## src/rtl/bloke2_pkg.sv

```systemverilog
// Shared constants for the bloke2 hash datapath: state encoding and block geometry helpers.
package bloke2_pkg;

    localparam int unsigned NUM_WORDS = 16;
    localparam int unsigned BYTE_W    = 8;

    localparam logic [1:0] StIdle = 2'd0;
    localparam logic [1:0] StFill = 2'd1;
    localparam logic [1:0] StFull = 2'd2;
    localparam logic [1:0] StEmit = 2'd3;

    function automatic int unsigned blk_bytes(input int unsigned w);
        return NUM_WORDS * w / BYTE_W;
    endfunction

    function automatic int unsigned cnt_width(input int unsigned w);
        return 2 * w;
    endfunction

endpackage

```

## src/rtl/bloke2_msg_packer.sv

```systemverilog
// Packs a byte stream into zero-padded 16-word message blocks tagged with byte count and lastness.
module bloke2_msg_packer
    import bloke2_pkg::*;
#(
    parameter int unsigned  W     = 32,
    localparam int unsigned BLK_B = blk_bytes(W),
    localparam int unsigned CNT_W = cnt_width(W)
) (
    input  logic                   clk,
    input  logic                   rst,
    input  logic                   start,
    input  logic                   finish,
    input  logic [7:0]             din,
    input  logic                   din_valid,
    output logic                   din_ready,
    output logic [NUM_WORDS*W-1:0] blk_data,
    output logic [CNT_W-1:0]       blk_cnt,
    output logic                   blk_last,
    output logic                   blk_valid,
    input  logic                   blk_ready,
    output logic                   idle
);

    localparam int unsigned PTR_W = $clog2(BLK_B);

    logic [1:0]             state_q, state_d;
    logic [PTR_W-1:0]       ptr_q, ptr_d;
    logic [CNT_W-1:0]       cnt_q, cnt_d;
    logic [NUM_WORDS*W-1:0] buf_q, buf_d;
    logic                   last_q, last_d;

    always_comb begin
        state_d = state_q;
        ptr_d   = ptr_q;
        cnt_d   = cnt_q;
        buf_d   = buf_q;
        last_d  = last_q;
        if (start) begin
            state_d = StFill;
            ptr_d   = '0;
            cnt_d   = '0;
            buf_d   = '0;
            last_d  = 1'b0;
        end else begin
            case (state_q)
                StFill: begin
                    if (din_valid) begin
                        for (int unsigned i = 0; i < BLK_B; i++) begin
                            if (ptr_q == PTR_W'(i)) buf_d[8*i +: 8] = din;
                        end
                        cnt_d = cnt_q + CNT_W'(1);
                        ptr_d = ptr_q + PTR_W'(1);
                    end
                    if (finish) begin
                        state_d = StEmit;
                        last_d  = 1'b1;
                    end else if (din_valid && ptr_q == PTR_W'(BLK_B - 1)) begin
                        state_d = StFull;
                    end
                end
                // Hold the full block until the next event tells us whether it is the last one.
                StFull: begin
                    if (finish) begin
                        state_d = StEmit;
                        last_d  = 1'b1;
                    end else if (din_valid) begin
                        state_d = StEmit;
                        last_d  = 1'b0;
                    end
                end
                StEmit: begin
                    if (blk_ready) begin
                        if (last_q) begin
                            state_d = StIdle;
                        end else begin
                            state_d = StFill;
                            ptr_d   = '0;
                            buf_d   = '0;
                        end
                    end
                end
                default: ;
            endcase
        end
    end

    always_ff @(posedge clk) begin
        if (rst) begin
            state_q <= StIdle;
            ptr_q   <= '0;
            cnt_q   <= '0;
            buf_q   <= '0;
            last_q  <= 1'b0;
        end else begin
            state_q <= state_d;
            ptr_q   <= ptr_d;
            cnt_q   <= cnt_d;
            buf_q   <= buf_d;
            last_q  <= last_d;
        end
    end

    assign din_ready = (state_q == StFill);
    assign blk_valid = (state_q == StEmit);
    assign idle      = (state_q == StIdle);
    assign blk_data  = buf_q;
    assign blk_cnt   = cnt_q;
    assign blk_last  = last_q;

endmodule

```

## config.mk

```make
export PLATFORM = asap7
export DESIGN_NAME = bloke2_msg_packer
export DESIGN_NICKNAME = d
export VERILOG_FILES = /design/src/rtl/bloke2_pkg.sv /design/src/rtl/bloke2_msg_packer.sv
export SDC_FILE = /design/constraint.sdc
export NUM_CORES = 1
export LEC_CHECK = 0
export ABC_AREA = 0
export BUFFER_PORTS_ARGS = -buffer_cell BUFx4_ASAP7_75t_R
export CORE_ASPECT_RATIO = 1.25
export CORE_MARGIN = 1
export CORE_UTILIZATION = 48
export CORNER = BC
export CTS_BUF_LIST = BUFx8_ASAP7_75t_R
export DETAILED_ROUTE_END_ITERATION = 10
export GPL_TIMING_DRIVEN = 0
export HOLD_SLACK_MARGIN = 12.0
export PLACE_DENSITY_LB_ADDON = 0.12
export SETUP_SLACK_MARGIN = 2.0
export SLEW_MARGIN = 0
export SYNTH_ARGS = -nofsm -noshare
export SYNTH_HDL_FRONTEND = slang
export SYNTH_SLANG_ARGS = --single-unit
```

## constraint.sdc

```tcl
# times in ps, capacitances in fF
create_clock -name clk -period 669 [get_ports clk]
set_clock_uncertainty 20 [all_clocks]
set_input_delay 33.45 -clock clk [delete_from_list [all_inputs] [get_ports clk]]
set_output_delay 33.45 -clock clk [all_outputs]
set_load 5 [all_outputs]
```

## asap7_excerpts/config.mk

```make
# Excerpt of asap7/config.mk
# A value set with ?= is a default, which the design's own settings replace.
export DONT_USE_CELLS          = *x1p*_ASAP7* *xp*_ASAP7*
export DONT_USE_CELLS          += SDF* ICG*
export PLACE_DENSITY ?= 0.60
export MIN_ROUTING_LAYER       ?= M2
export MIN_CLK_ROUTING_LAYER   ?= M4
export MAX_ROUTING_LAYER       ?= M7
```

## asap7_excerpts/tech.lef

```lef
# Excerpt of asap7/lef/asap7_tech_1x_201209.lef
LAYER M1
  TYPE ROUTING ;
  DIRECTION VERTICAL ;
  PITCH 0.036 ;
  WIDTH 0.018 ;
END M1
LAYER M2
  TYPE ROUTING ;
  DIRECTION HORIZONTAL ;
  WIDTH 0.018 ;
  PITCH 0.045 0.036 ;
END M2
LAYER M3
  TYPE ROUTING ;
  DIRECTION VERTICAL ;
  PITCH 0.036 ;
  WIDTH 0.018 ;
END M3
LAYER M4
  TYPE ROUTING ;
  DIRECTION HORIZONTAL ;
  PITCH 0.048 ;
  WIDTH 0.024 ;
END M4
LAYER M5
  TYPE ROUTING ;
  DIRECTION VERTICAL ;
  PITCH 0.048 ;
  WIDTH 0.024 ;
END M5
LAYER M6
  TYPE ROUTING ;
  DIRECTION HORIZONTAL ;
  PITCH 0.064 ;
  WIDTH 0.032 ;
END M6
LAYER M7
  TYPE ROUTING ;
  DIRECTION VERTICAL ;
  PITCH 0.064 ;
  WIDTH 0.032 ;
  TYPE ROUTING ;
  DIRECTION VERTICAL ;
END M7
# Excerpt of asap7/lef/asap7sc7p5t_28_R_1x_220121a.lef
SITE asap7sc7p5t
  CLASS CORE ;
  SIZE 0.054 BY 0.270 ;
END asap7sc7p5t
```

## asap7_excerpts/setRC.tcl

```tcl
# Excerpt of asap7/setRC.tcl
# kohm/um and fF/um, for estimates until the routed wires are extracted.
set_layer_rc -layer M2 -resistance 4.62311E-02 -capacitance 1.84542E-01
set_layer_rc -layer M3 -resistance 3.63251E-02 -capacitance 1.53955E-01
set_layer_rc -layer M4 -resistance 2.03083E-02 -capacitance 1.89434E-01
set_layer_rc -layer M5 -resistance 1.93005E-02 -capacitance 1.71593E-01
set_layer_rc -layer M6 -resistance 1.18619E-02 -capacitance 1.76146E-01
set_layer_rc -layer M7 -resistance 1.25311E-02 -capacitance 1.47030E-01
set_wire_rc -signal -resistance 3.23151E-02 -capacitance 1.73323E-01
set_wire_rc -clock -resistance 5.13971E-02 -capacitance 1.44549E-01
```

## asap7_excerpts/cells.lib

```liberty
/* An excerpt, not the whole library; the values are those that the flow read. Cells: for some kinds
   of gate, the type with the most total area after synthesis (run 1). Some cells of the worst setup
   path after synthesis (run 1) are included. Some of that path's arcs have their delay table, in
   full. Of an arc's conditions, only those that set its delay on the path are kept. All files have
   the units and conditions of the first. Other cells, attributes and tables are omitted. */
/* asap7/lib/NLDM/asap7sc7p5t_AO_RVT_FF_nldm_211120.lib.gz */
library (asap7sc7p5t_AO_RVT_FF_nldm_211120) {
  delay_model : table_lookup;
  capacitive_load_unit (1,ff);
  leakage_power_unit : "1pW";
  time_unit : "1ps";
  voltage_unit : "1V";
  nom_temperature : 0;
  nom_voltage : 0.77;
  operating_conditions (PVT_0P77V_0C) {
    process : 1;
    temperature : 0;
    voltage : 0.77;
  }
  cell (AOI211x1_ASAP7_75t_R) {
    area : 0.17496;
    leakage_power () {
      value : 49.4074;
    }
    pin (Y) {
      direction : output;
      function : "(!A1 * !B * !C) + (!A2 * !B * !C)";
    }
    pin (A1) {
      direction : input;
      capacitance : 0.91577;
      rise_capacitance : 0.9071;
      fall_capacitance : 0.91577;
    }
    pin (A2) {
      direction : input;
      capacitance : 0.997;
      rise_capacitance : 0.981187;
      fall_capacitance : 0.997;
    }
    pin (B) {
      direction : input;
      capacitance : 0.975073;
      rise_capacitance : 0.958762;
      fall_capacitance : 0.975073;
    }
    pin (C) {
      direction : input;
      capacitance : 1.05968;
      rise_capacitance : 1.05968;
      fall_capacitance : 1.05803;
    }
  }
}
/* asap7/lib/NLDM/asap7sc7p5t_OA_RVT_FF_nldm_211120.lib.gz */
library (asap7sc7p5t_OA_RVT_FF_nldm_211120) {
  lu_table_template (delay_template_7x7_x1) {
    variable_1 : input_net_transition;
    variable_2 : total_output_net_capacitance;
  }
  cell (OA211x2_ASAP7_75t_R) {
    area : 0.11664;
    leakage_power () {
      value : 109.87;
    }
    pin (Y) {
      direction : output;
      function : "(A1 * B * C) + (A2 * B * C)";
    }
    pin (A1) {
      direction : input;
      capacitance : 0.541166;
      rise_capacitance : 0.536639;
      fall_capacitance : 0.541166;
    }
    pin (A2) {
      direction : input;
      capacitance : 0.570419;
      rise_capacitance : 0.570067;
      fall_capacitance : 0.570419;
    }
    pin (B) {
      direction : input;
      capacitance : 0.437017;
      rise_capacitance : 0.437017;
      fall_capacitance : 0.430291;
    }
    pin (C) {
      direction : input;
      capacitance : 0.447261;
      rise_capacitance : 0.447261;
      fall_capacitance : 0.439142;
    }
  }
  cell (OAI21x1_ASAP7_75t_R) {
    area : 0.11664;
    pin (Y) {
      direction : output;
      function : "(!A1 * !A2) + (!B)";
      timing () {
        related_pin : "B";
        timing_sense : negative_unate;
        timing_type : combinational;
        when : "(!A1 * A2)";
        cell_rise (delay_template_7x7_x1) {
          index_1 ("5, 10, 20, 40, 80, 160, 320");
          index_2 ("0.72, 1.44, 2.88, 5.76, 11.52, 23.04, 46.08");
          values ( \
            "4.5153, 5.54415, 7.57303, 11.4357, 19.1459, 34.3898, 64.7947", \
            "5.77036, 7.0775, 9.24196, 13.1404, 20.8487, 36.113, 66.6582", \
            "7.50921, 9.28714, 12.1151, 16.6274, 24.3531, 39.5391, 69.91", \
            "9.86958, 12.2873, 16.1448, 22.1334, 31.2917, 46.626, 77.0045", \
            "13.2078, 16.3835, 21.5228, 29.6533, 41.9807, 60.5372, 91.1939", \
            "17.9193, 22.0923, 29.0096, 39.9201, 56.6237, 81.5074, 118.539", \
            "24.5461, 30.0234, 39.1347, 53.7712, 76.0547, 110.118, 159.793" \
          );
        }
      }
    }
    pin (A1) {
      direction : input;
      capacitance : 1.23921;
      rise_capacitance : 1.23921;
      fall_capacitance : 1.22492;
    }
    pin (A2) {
      direction : input;
      capacitance : 1.07892;
      rise_capacitance : 1.07761;
      fall_capacitance : 1.07892;
    }
    pin (B) {
      direction : input;
      capacitance : 1.37889;
      rise_capacitance : 1.37827;
      fall_capacitance : 1.37889;
    }
  }
}
/* asap7/lib/NLDM/asap7sc7p5t_SIMPLE_RVT_FF_nldm_211120.lib.gz */
library (asap7sc7p5t_SIMPLE_RVT_FF_nldm_250407) {
  lu_table_template (delay_template_7x7) {
    variable_1 : input_net_transition;
    variable_2 : total_output_net_capacitance;
  }
  cell (OR4x1_ASAP7_75t_R) {
    area : 0.10206;
    pin (Y) {
      direction : output;
      function : "(A) + (B) + (C) + (D)";
      timing () {
        related_pin : "D";
        timing_sense : positive_unate;
        timing_type : combinational;
        cell_fall (delay_template_7x7) {
          index_1 ("5, 10, 20, 40, 80, 160, 320");
          index_2 ("0.72, 1.44, 2.88, 5.76, 11.52, 23.04, 46.08");
          values ( \
            "25.4774, 28.3551, 33.0621, 40.9857, 55.1036, 82.0395, 135.341", \
            "26.2724, 29.148, 33.85, 41.7729, 55.8902, 82.8226, 136.125", \
            "27.7786, 30.6621, 35.3639, 43.2724, 57.4055, 84.3501, 137.654", \
            "30.1552, 33.0999, 37.8695, 45.8455, 59.9948, 86.9274, 140.229", \
            "33.5614, 36.5843, 41.473, 49.6212, 63.9987, 91.0379, 144.367", \
            "39.403, 42.5948, 47.7187, 56.1561, 70.6351, 97.8213, 151.307", \
            "50.4451, 53.9127, 59.4377, 68.282, 83.3181, 110.779, 164.325" \
          );
        }
      }
    }
    pin (A) {
      direction : input;
      capacitance : 0.65693;
      rise_capacitance : 0.65693;
      fall_capacitance : 0.65538;
    }
    pin (B) {
      direction : input;
      capacitance : 0.613645;
      rise_capacitance : 0.602144;
      fall_capacitance : 0.613645;
    }
    pin (C) {
      direction : input;
      capacitance : 0.612334;
      rise_capacitance : 0.599666;
      fall_capacitance : 0.612334;
    }
    pin (D) {
      direction : input;
      capacitance : 0.630443;
      rise_capacitance : 0.61667;
      fall_capacitance : 0.630443;
    }
  }
}
/* asap7/lib/NLDM/asap7sc7p5t_SEQ_RVT_FF_nldm_220123.lib */
library (asap7sc7p5t_SEQ_RVT_FF_nldm_220123) {
  cell (DFFHQNx1_ASAP7_75t_R) {
    area : 0.2916;
    leakage_power () {
      value : 150.698;
    }
    pin (QN) {
      direction : output;
      function : "IQN";
    }
    pin (CLK) {
      direction : input;
      capacitance : 0.52201;
      rise_capacitance : 0.517449;
      fall_capacitance : 0.52201;
    }
    pin (D) {
      direction : input;
      capacitance : 0.62135;
      rise_capacitance : 0.62135;
      fall_capacitance : 0.619256;
    }
    ff (IQN,IQNN) {
      clocked_on : "CLK";
      next_state : "!D";
    }
  }
}
```

**Use of the excerpt's cells after synthesis (run 1)**

Instances and area:

| cell type | number | area of all instances (um2) |
|---|---|---|
| DFFHQNx1 | 585 | 170.586 |
| OA211x2 | 645 | 75.233 |
| AOI211x1 | 208 | 36.392 |
| OR4x1 | 71 | 7.246 |
| OAI21x1 | 52 | 6.065 |
| other types (30) | 1760 | 135.273 |
| total | 3321 | 430.795 |

**Cell delays on the worst setup path before layout (run 1)**

Ideal clock, no wire load.

- Path kind: reg2reg
- Clock arrival at the launching flip-flop: 0.0 ps

Arc by arc:

| cell type | timing arc | edges | input transition (ps) | fanout | load (fF) | cell delay (ps) |
|---|---|---|---|---|---|---|
| DFFHQNx1 | CLK -> QN | rise -> fall | 0.0 | 5 | 4.40 | 44.7 |
| OR4x1 | D -> Y | fall -> fall | 31.8 | 6 | 3.58 | 38.8 |
| OR5x2 | D -> Y | fall -> fall | 24.3 | 7 | 4.68 | 48.6 |
| OR5x1 | B -> Y | fall -> fall | 22.8 | 2 | 1.92 | 36.1 |
| OR5x1 | E -> Y | fall -> fall | 17.9 | 1 | 1.38 | 36.4 |
| OAI21x1 | B -> Y | fall -> rise | 15.2 | 1 | 0.62 | 6.5 |

- Arrival: 211.1 ps
- Required time: 634.2 ps
- Slack: 423.1 ps

==> flow_results.org, run 1 <==
** Status
- The run finished with clean final reports.

** Clocking
- The clock passes through at most 3 buffers.
- Post-cts resize count :: 0
- Root Driver :: BUFx8_ASAP7_75t_R
- CTS Buf Count :: 69
- Clock transition at path regs :: 12 ps
- The later pin in the worst-skew pair is clocked with a latency of 70 ps.
- H-tree levels :: 3
- For this design, the sink count on the clock tree is 585.
- CTS tree :: done

** Global routing
- The number of global-route vias before repair is 31,813.
- After global routing the overflow that remains totals 0.
- The first global-routing pass estimated 20,670 µm of wire.
- GRT Overall Usage :: 16.67%
- Entering global routing, the biggest net connects 13 pins.

** Cells and area
- Final standard cell count with taps included and fillers excluded :: 4,388
- Cells fill 58.60% of the core in the end.
- The post-route netlist has 54.24% of its cells at a drive strength greater than 1.
- After filler insertion, the fill cell instance count of the layout stands at 4,938.
- Layout Cell Area excl Fill :: 520.2 µm²
- P&R area growth vs syn :: 20.75%
- Storage element area :: 170.6 µm²
- Multi-input gate area :: 207.4 µm²
- Count of inserted antenna diode cells :: 0
- Nets@finish :: 4,049

** Die
- Area of the core :: 887.7 µm²
- Row generation in the floorplan step produced 123 rows.
- During I/O placement, the number of pins put on the boundary was 594.
- The floorplan step defined a die boundary enclosing 1022 µm².
- In this run the vertical extent of the chip is 35.49 µm.
- The floorplan step set the die width to 28.80 µm.
- Starting utilization of the core area :: 48.53%

** Place
- During placement, the flow inserted port buffers numbering 592.
- Half-perimeter wire length of the detailed placement result :: 11,120 µm
- Post-Place Setup Slack :: 390.5 ps
- Instance area at placement :: 500.2 µm²
- Final weighted congestion in routability-driven placement :: 0.6417
- # placed instances :: 4,221

** Timing
- Final hold analysis gives a worst-case slack of 17.17 ps.
- Headroom to the max-slew limit came out at 74.50%.
- The worst path in the final design needs a cycle of 316.2 ps, including I/O delays and setup.
- Timing-limited maximum frequency :: 3162 MHz
- Across all setup checks in the final design, the least slack found is 352.8 ps.
- At the pin with the least slew margin, the transition time is 81.61 ps.
- Setup violators final :: 0
- RSZ-0062 raised after global routing :: no
- Summed over all failing endpoints, the final setup total negative slack is 0 ps.
- Final count of pins violating max slew :: 0
- The final hold violation count came to 0.
- Final critical-path share of the clock period :: 47.27%

** Hold path
- Class of the most critical hold timing path :: in2reg

** Synth
- Yosys cell types :: 35
- Number of nets produced by synthesis :: 3,335
- Synthesis inferred 585 register bits.
- Portion of the post-synthesis area used by sequential elements :: 39.60%
- Average cell area after synthesis :: 0.1297 µm²
- Counting every instance in the synthesized netlist gives 3,321.
- Cell area after synthesis :: 430.8 µm²
- For this run, the number of Yosys warnings is 1.

** Route
- In this run the remaining antenna-violating nets after routing total 0.
- DR pass1 iterations :: 8
- Wires add up to 14,840 µm.
- For this block, the initial DRC count from the detailed router was 1,048.
- In the routed design, unresolved DRC markers number 0.
- DR vias :: 37,100
- In the routed layout, each cell is associated on average with a via count of 8.455.
- Dividing the detail-routed wire length by the instance count gives 3.383 µm.

** Worst setup path
- Critical Path AT :: 263 ps
- Category of the worst setup path capture point :: primary output
- Critical setup path kind :: reg2out
- Required @ worst endpoint :: 616 ps
- STA classifies the critical path startpoint as a flop.
- In this run the worst path has a maximum fanout of 10.

** Power
- Pwr per Cell Area :: 5271 nW/µm²
- The worst-case IR drop observed on VDD is 2724 µV.
- Overall power of the completed layout :: 2.742 mW
- Total leakage power :: 358.2 nW

** Run
- Maximum capacitance violations :: 0
==> state kept, by name, summed over array words and instances (netlist names) <==
register / flops
state_q: 2
ptr_q: 6
blk_cnt: 64
blk_last: 1
blk_data: 512
==> final cells by class <==
| type | instances | share of cell area (%) |
|---|---|---|
| plain buffers | 354 | 5.140 |
| clock buffers | 81 | 2.724 |
| clock inverters | 35 | 0.4036 |
| inverters | 596 | 5.011 |
| multi-input cells | 1786 | 39.87 |
| flip-flops and latches | 585 | 32.79 |
| well taps | 308 | 1.727 |
| repair buffers | 643 | 12.33 |
==> report_power, final <==
group	internal (mW)	switching [mW]
Combinational	0.127	0.196
Sequential	1.35	0.00628
Clock	0.561	0.505
Total	2.03	0.707
==> synth_stat cells <==
cell	count	area share (%)
AND2x2_ASAP7_75t_R	42	0.85
AND3x1_ASAP7_75t_R	57	1.2
AND4x1_ASAP7_75t_R	37	0.88
AND5x1_ASAP7_75t_R	1	0.027
AND5x2_ASAP7_75t_R	1	0.068
AO211x2_ASAP7_75t_R	4	0.22
AO21x1_ASAP7_75t_R	24	0.49
AO221x1_ASAP7_75t_R	1	0.034
AO31x2_ASAP7_75t_R	4	0.22
AOI211x1_ASAP7_75t_R	208	8.4
AOI21x1_ASAP7_75t_R	3	0.081
BUFx2_ASAP7_75t_R	308	5.2
BUFx3_ASAP7_75t_R	41	0.83
BUFx4f_ASAP7_75t_R	1	0.027
BUFx6f_ASAP7_75t_R	4	0.14
DFFHQNx1_ASAP7_75t_R	585	40
INVx1_ASAP7_75t_R	596	6.1
NAND2x1_ASAP7_75t_R	55	1.1
NAND2x2_ASAP7_75t_R	1	0.034
NAND3x1_ASAP7_75t_R	1	0.037
NOR2x1_ASAP7_75t_R	30	0.61
NOR3x1_ASAP7_75t_R	12	0.45
OA211x2_ASAP7_75t_R	645	17
OA21x2_ASAP7_75t_R	378	9.0
OA22x2_ASAP7_75t_R	1	0.034
OA31x2_ASAP7_75t_R	1	0.051
OAI21x1_ASAP7_75t_R	52	1.4
OR2x2_ASAP7_75t_R	23	0.47
OR3x1_ASAP7_75t_R	77	1.6
OR4x1_ASAP7_75t_R	71	1.7
OR4x2_ASAP7_75t_R	1	0.027
OR5x1_ASAP7_75t_R	30	0.81
OR5x2_ASAP7_75t_R	1	0.030
XNOR2x1_ASAP7_75t_R	3	0.12
XNOR2x2_ASAP7_75t_R	22	0.82
==> critical path, cell delays in order (launching register included) <==
cell and delay [ps]:
DFFHQNx1_ASAP7_75t_R 35, BUFx2_ASAP7_75t_R 24, OR2x2_ASAP7_75t_R 20, BUFx2_ASAP7_75t_R 20
BUFx3_ASAP7_75t_R 26, BUFx2_ASAP7_75t_R 32, INVx1_ASAP7_75t_R 9, BUFx4_ASAP7_75t_R 23
==> cells by family (layout without fill, tap and decap cells) <==
| kind of cell | after synthesis | count (layout) | share of synthesized area [%] |
|---|---|---|---|
| DFF | 585 | 585 | 39.60 |
| xor gates and xnor gates | 25 | 25 | 0.9409 |
| and+or+nand+nor | 440 | 440 | 9.808 |
| AOI/OAI and AO/OA | 1321 | 1321 | 37.39 |
| buffers and inverters | 950 | 1709 | 12.26 |
==> worst paths after layout <==
path	cells past startpoint	from	slack, ps	to
max	7	state_q[0]	353	blk_valid
min	6	din[5]	17	blk_data[125]
min reg2reg	2	blk_cnt[63]	27	blk_cnt[63]
max reg2reg	6	blk_last	379	blk_data[298]
==> layer usage <==
metal	wire, µm	up-vias	GRT usage, %
M4	2132	547	7.200
M2	5058	20311	36.68
M1	-	13129	-
M6	7	6	0.06669
M5	603	5	4.605
M7	9	-	0.09198
M3	7032	3102	33.05
==> repair_timing <==
action | 4_1_cts | 5_1_grt
hold buffers | 51 | 0
setup buffers | 0 | 0
endpoints found under the hold margin | 80 | 0
==> placed cells by master (no fill, tap or decap), drive strengths merged, types with 3 or more instances in the layout <==
| cell type | count |
|---|---|
| AND3 | 57 |
| NAND2 | 56 |
| OR4 | 72 |
| INV | 630 |
| OR5 | 31 |
| BUF | 1078 |
| XNOR2 | 25 |
| NOR3 | 12 |
| OAI21 | 52 |
| AO211 | 4 |
| OA211 | 645 |
| AO31 | 4 |
| AND4 | 37 |
| DFFHQN | 585 |
| OR2 | 23 |
| AOI21 | 3 |
| OA21 | 378 |
| AND2 | 42 |
| AO21 | 24 |
| OR3 | 77 |
| NOR2 | 30 |
| AOI211 | 208 |
Note: power is estimated with default switching activity, not from simulation.
==> run 2: changes to the inputs <==
--- a/config.mk
+++ b/config.mk
@@ -5,7 +5,7 @@
 export SDC_FILE = /design/constraint.sdc
 export NUM_CORES = 1
 export LEC_CHECK = 0
-export ABC_AREA = 0
+export ABC_AREA = 1
 export BUFFER_PORTS_ARGS = -buffer_cell BUFx4_ASAP7_75t_R
 export CORE_ASPECT_RATIO = 1.25
 export CORE_MARGIN = 1
==> constraint.sdc (replaced) <==
# times in ps, capacitances in fF
create_clock -name clk -period 328 [get_ports clk]
set_clock_uncertainty 20 [all_clocks]
set_input_delay 16.4 -clock clk [delete_from_list [all_inputs] [get_ports clk]]
set_output_delay 16.4 -clock clk [all_outputs]
set_load 5 [all_outputs]
==> run 2 against run 1 <==
  * Routed wire length down 21%
  * Design area is 4.4% lower
  * Register-to-register slack got worse by 350 ps
  * Critical path type is now reg2reg
  * Critical endpoint is now blk_data[166]
  * Largest cell class unchanged
==> flow_results.org, run 2 <==
** Status
- The flow ran to the end, and the final reports show no timing, DRC or antenna violations.

** Hold path
- Worst Hold End :: blk_data[293]
- Class of the most critical hold timing path :: reg2reg
- Worst hold path depth :: 1
- The worst hold path begins at blk_data[293].

** Worst setup path
- The worst setup path is captured at a flop.
- For this design, the slowest cell found on the critical path is DFFHQNx1_ASAP7_75t_R.
- The critical path contains buffers and inverters numbering 5 combined.
- Total stage count of the critical path :: 10
- The setup check on the worst reg-to-reg path leaves a slack of 31 ps.
- Required @ worst endpoint :: 368 ps
- Crit path cell chain :: INVx4, NAND3x2, INVx4, OA21x2, BUFx12f, BUFx12f, NAND2x2, BUFx6f, OAI21x1, AOI21x1
- Maximum single-stage delay on the critical path :: 56 ps
- Grouping stages by cell kind, the critical path spends the most delay in buffers and inverters.
- Critical setup path kind :: reg2reg
- In this run the worst path has a maximum fanout of 10.
- Critical Path AT :: 337 ps
- Counting cells, the worst reg-to-reg path comes to 10.
- STA classifies the critical path startpoint as a flop.
- In this run the critical register-to-register path is captured at blk_data[166].
- Start of the worst register-to-register path :: state_q[0]

** Synth
- Counting every net in the synthesized netlist gives 3,166.
- Average cell area after synthesis :: 0.1292 µm²
- In the synthesized netlist, the number of instances is 3,152.
- The biggest area contributor in the post-synthesis netlist is DFFHQNx1_ASAP7_75t_R.
- Synth top area cells :: DFFHQNx1_ASAP7_75t_R (42%), AOI21x1_ASAP7_75t_R (15%), OAI21x1_ASAP7_75t_R (11%)
- Sorting the synthesized cells by how often they occur yields INVx1_ASAP7_75t_R (620), DFFHQNx1_ASAP7_75t_R (585), AOI21x1_ASAP7_75t_R (516).
- Summing the sequential cell areas from Yosys gives 41.88% of the chip area.
- Most used DFF post-synth :: DFFHQNx1_ASAP7_75t_R
- Yosys cell types :: 31
- Share of synthesized registers carrying an async set or reset :: 0%
- Summed over its instances, the top area cell type makes up 41.88% of the synthesized netlist area.
- Counting flops and latches in the post-synthesis netlist gives 585.
- Number of warnings issued by yosys :: 1
- The mapped netlist covers 407.4 µm².
- INVx1_ASAP7_75t_R is the most common cell in the netlist.

** Die
- Die area :: 969.9 µm²
- Site Rows :: 120
- After floorplanning, the core was sized to cover 843.3 µm².
- Die Width :: 28.06 µm
- Die Y-Extent :: 34.57 µm
- Count of boundary I/O pins :: 594
- Once the floorplan was initialized, standard cells occupied 48.30% of the core.

** Power
- Maximum ir drop on the vdd rail :: 5189 µV
- Share of power burned in registers :: 46.3%
- Clock power frac :: 36.2%
- Pwr per Cell Area :: 12,510 nW/µm²
- Internal power :: 4.444 mW
- Logic gate share of total power :: 17.5%
- Total leakage power :: 306.1 nW
- In this run the power spent charging and discharging nets is 1.777 mW.
- Of the total power, the share spent switching nets is 28.56%.

** Clocking
- Gates resized during post-CTS repair numbered 0.
- Bufs on Longest Clock Path :: 3
- H-tree levels :: 3
- In this run, post-CTS hold repair placed 49 buffers.
- Post-CTS setup buffer count :: 0
- Root Driver :: BUFx8_ASAP7_75t_R
- Worst-Skew Late Latency :: 70 ps
- Sinks on the clock net :: 585
- CTS Buf Count :: 69
- CTS tree :: done
- Clock transition at path regs :: 13 ps

** Timing
- For the pin with the worst max-slew slack, the measured transition is 75.46 ps.
- Final count of pins violating max slew :: 0
- Static timing analysis puts the maximum clock frequency at 3364 MHz.
- For the finished layout, the period the worst path requires is 297.3 ps.
- Worst rel slew slack :: 76.42%
- Setup violators final :: 0
- Final critical-path share of the clock period :: 90.63%
- For the final routed database, the setup TNS stands at 0 ps.
- The final hold violation count came to 0.
- RSZ-0062 raised after global routing :: no

** Cells and area
- The register with the most flip-flops in the layout has 512 of them.
- Nets@finish :: 3,879
- The library cell used most frequently in the layout, excluding fill and tap cells, is INVx1_ASAP7_75t_R.
- The top cell types in the final layout, fill and taps aside, are INVx1_ASAP7_75t_R (641), BUFx4_ASAP7_75t_R (599), DFFHQNx1_ASAP7_75t_R (585), AOI21x1_ASAP7_75t_R (516), OAI21x1_ASAP7_75t_R (385).
- Counting the fill cells in the layout gives 4,739.
- The repair_antennas step left the layout with diodes totalling 0.
- Final Util :: 58.98%
- Fraction of layout cells with a size suffix above 1 :: 31.60%
- P&R area growth vs syn :: 22.11%

** Route
- Final Routed Wirelength :: 11,730 µm
- DR pass1 iterations :: 4
- DRT antenna net count :: 0
- Initial detailed-routing violation count :: 456
- After detailed routing, the average wire length per cell comes to 2.782 µm.
- DR vias :: 30,064
- Drt drc :: 0
- Drt via density :: 7.133

** Global routing
- GRT Overall Usage :: 14.29%
- First-pass GRT wire length :: 16,950 µm
- After global routing the overflow that remains totals 0.
- Entering global routing, the biggest net connects 13 pins.
- The number of global-route vias before repair is 27,197.

** Place
- Final weighted congestion in routability-driven placement :: 0.6051
- In this run the tool buffered the top-level ports with 593 buffer cells.
- Half-perimeter wire length of the detailed placement result :: 9061 µm

** Run
- Maximum capacitance violations :: 0
==> run 2: changes by cell type after synthesis, sizes merged, moves of 121 or more <==
| cell | change |
|---|---|
| BUF | -132 |
| NAND2 | +121 |
| AOI21 | +513 |
| NOR2 | +192 |
| OA211 | -641 |
| OAI21 | +333 |
| AOI211 | -203 |
| OA21 | -222 |
==> run 2: worst max-delay path by stage <==
stage                     startpoint            end  slack (ps)
after CTS                 state_q[0]  blk_data[166]          38
final                     state_q[0]  blk_data[166]          31
after global routing      state_q[0]  blk_data[446]          19
after floorplan           state_q[0]  blk_data[509]          70
after detailed placement  state_q[0]  blk_data[445]          36
after global placement    state_q[0]  blk_data[174]          35
==> run 2: area by class of cell <==
type	instances	area [µm²]	area share, %
clock buffers	89	15.57	3.130
inverters	623	27.37	5.502
multi-input cells	1722	186.8	37.56
well taps	301	8.777	1.765
flip-flops and latches	585	170.6	34.29
plain buffers	222	22.56	4.535
clock inverters	31	1.618	0.3254
repair buffers	642	64.09	12.89
==> run 2: metal layers <==
metal | track usage [%] | vias up | part of all wire (%) | routed length (µm)
M3 | 30.03 | 1704 | 50 | 5869
M5 | 3.057 | 2 | 3.2 | 377
M2 | 31.49 | 16538 | 37 | 4289
M4 | 4.864 | 437 | 10 | 1191
M7 | 0 | - | 0 | 0
M6 | 0 | 0 | 0.0085 | 1
M1 | - | 11383 | - | -
==> run 2: through the flow <==
step	worst slack, ps	total power, mW	hold WS (ps)	area [µm²]	cells
3_3_place_gp	34.93	4.036	8.967	476.6	4046
6_report	30.73	6.221	16.11	497.4	4215
4_1_cts	37.79	6.237	12.32	497.4	4215
5_1_grt	18.86	6.356	16.66	497.4	4215
3_5_place_dp	36.09	4.038	8.925	476.6	4046
2_1_floorplan	70.23	3.769	-8.866	407.4	3152
==> run 2: power by group through the flow <==
stage / clock (mW) / sequential [mW] / combinational (mW)
floorplan: 0 / 2.96 / 0.813
global placement: 0 / 2.96 / 1.07
detailed placement: 0 / 2.96 / 1.08
CTS: 2.27 / 2.88 / 1.09
global route: 2.35 / 2.88 / 1.13
finish: 2.25 / 2.88 / 1.09
==> run 2: kinds of logic after synthesis <==
kind of cell	after synthesis	share of synthesized area, %
AOI/OAI and AO/OA	1171	32.35
buffers and inverters	845	12.26
DFF	585	41.88
and+or+nand+nor	551	13.52
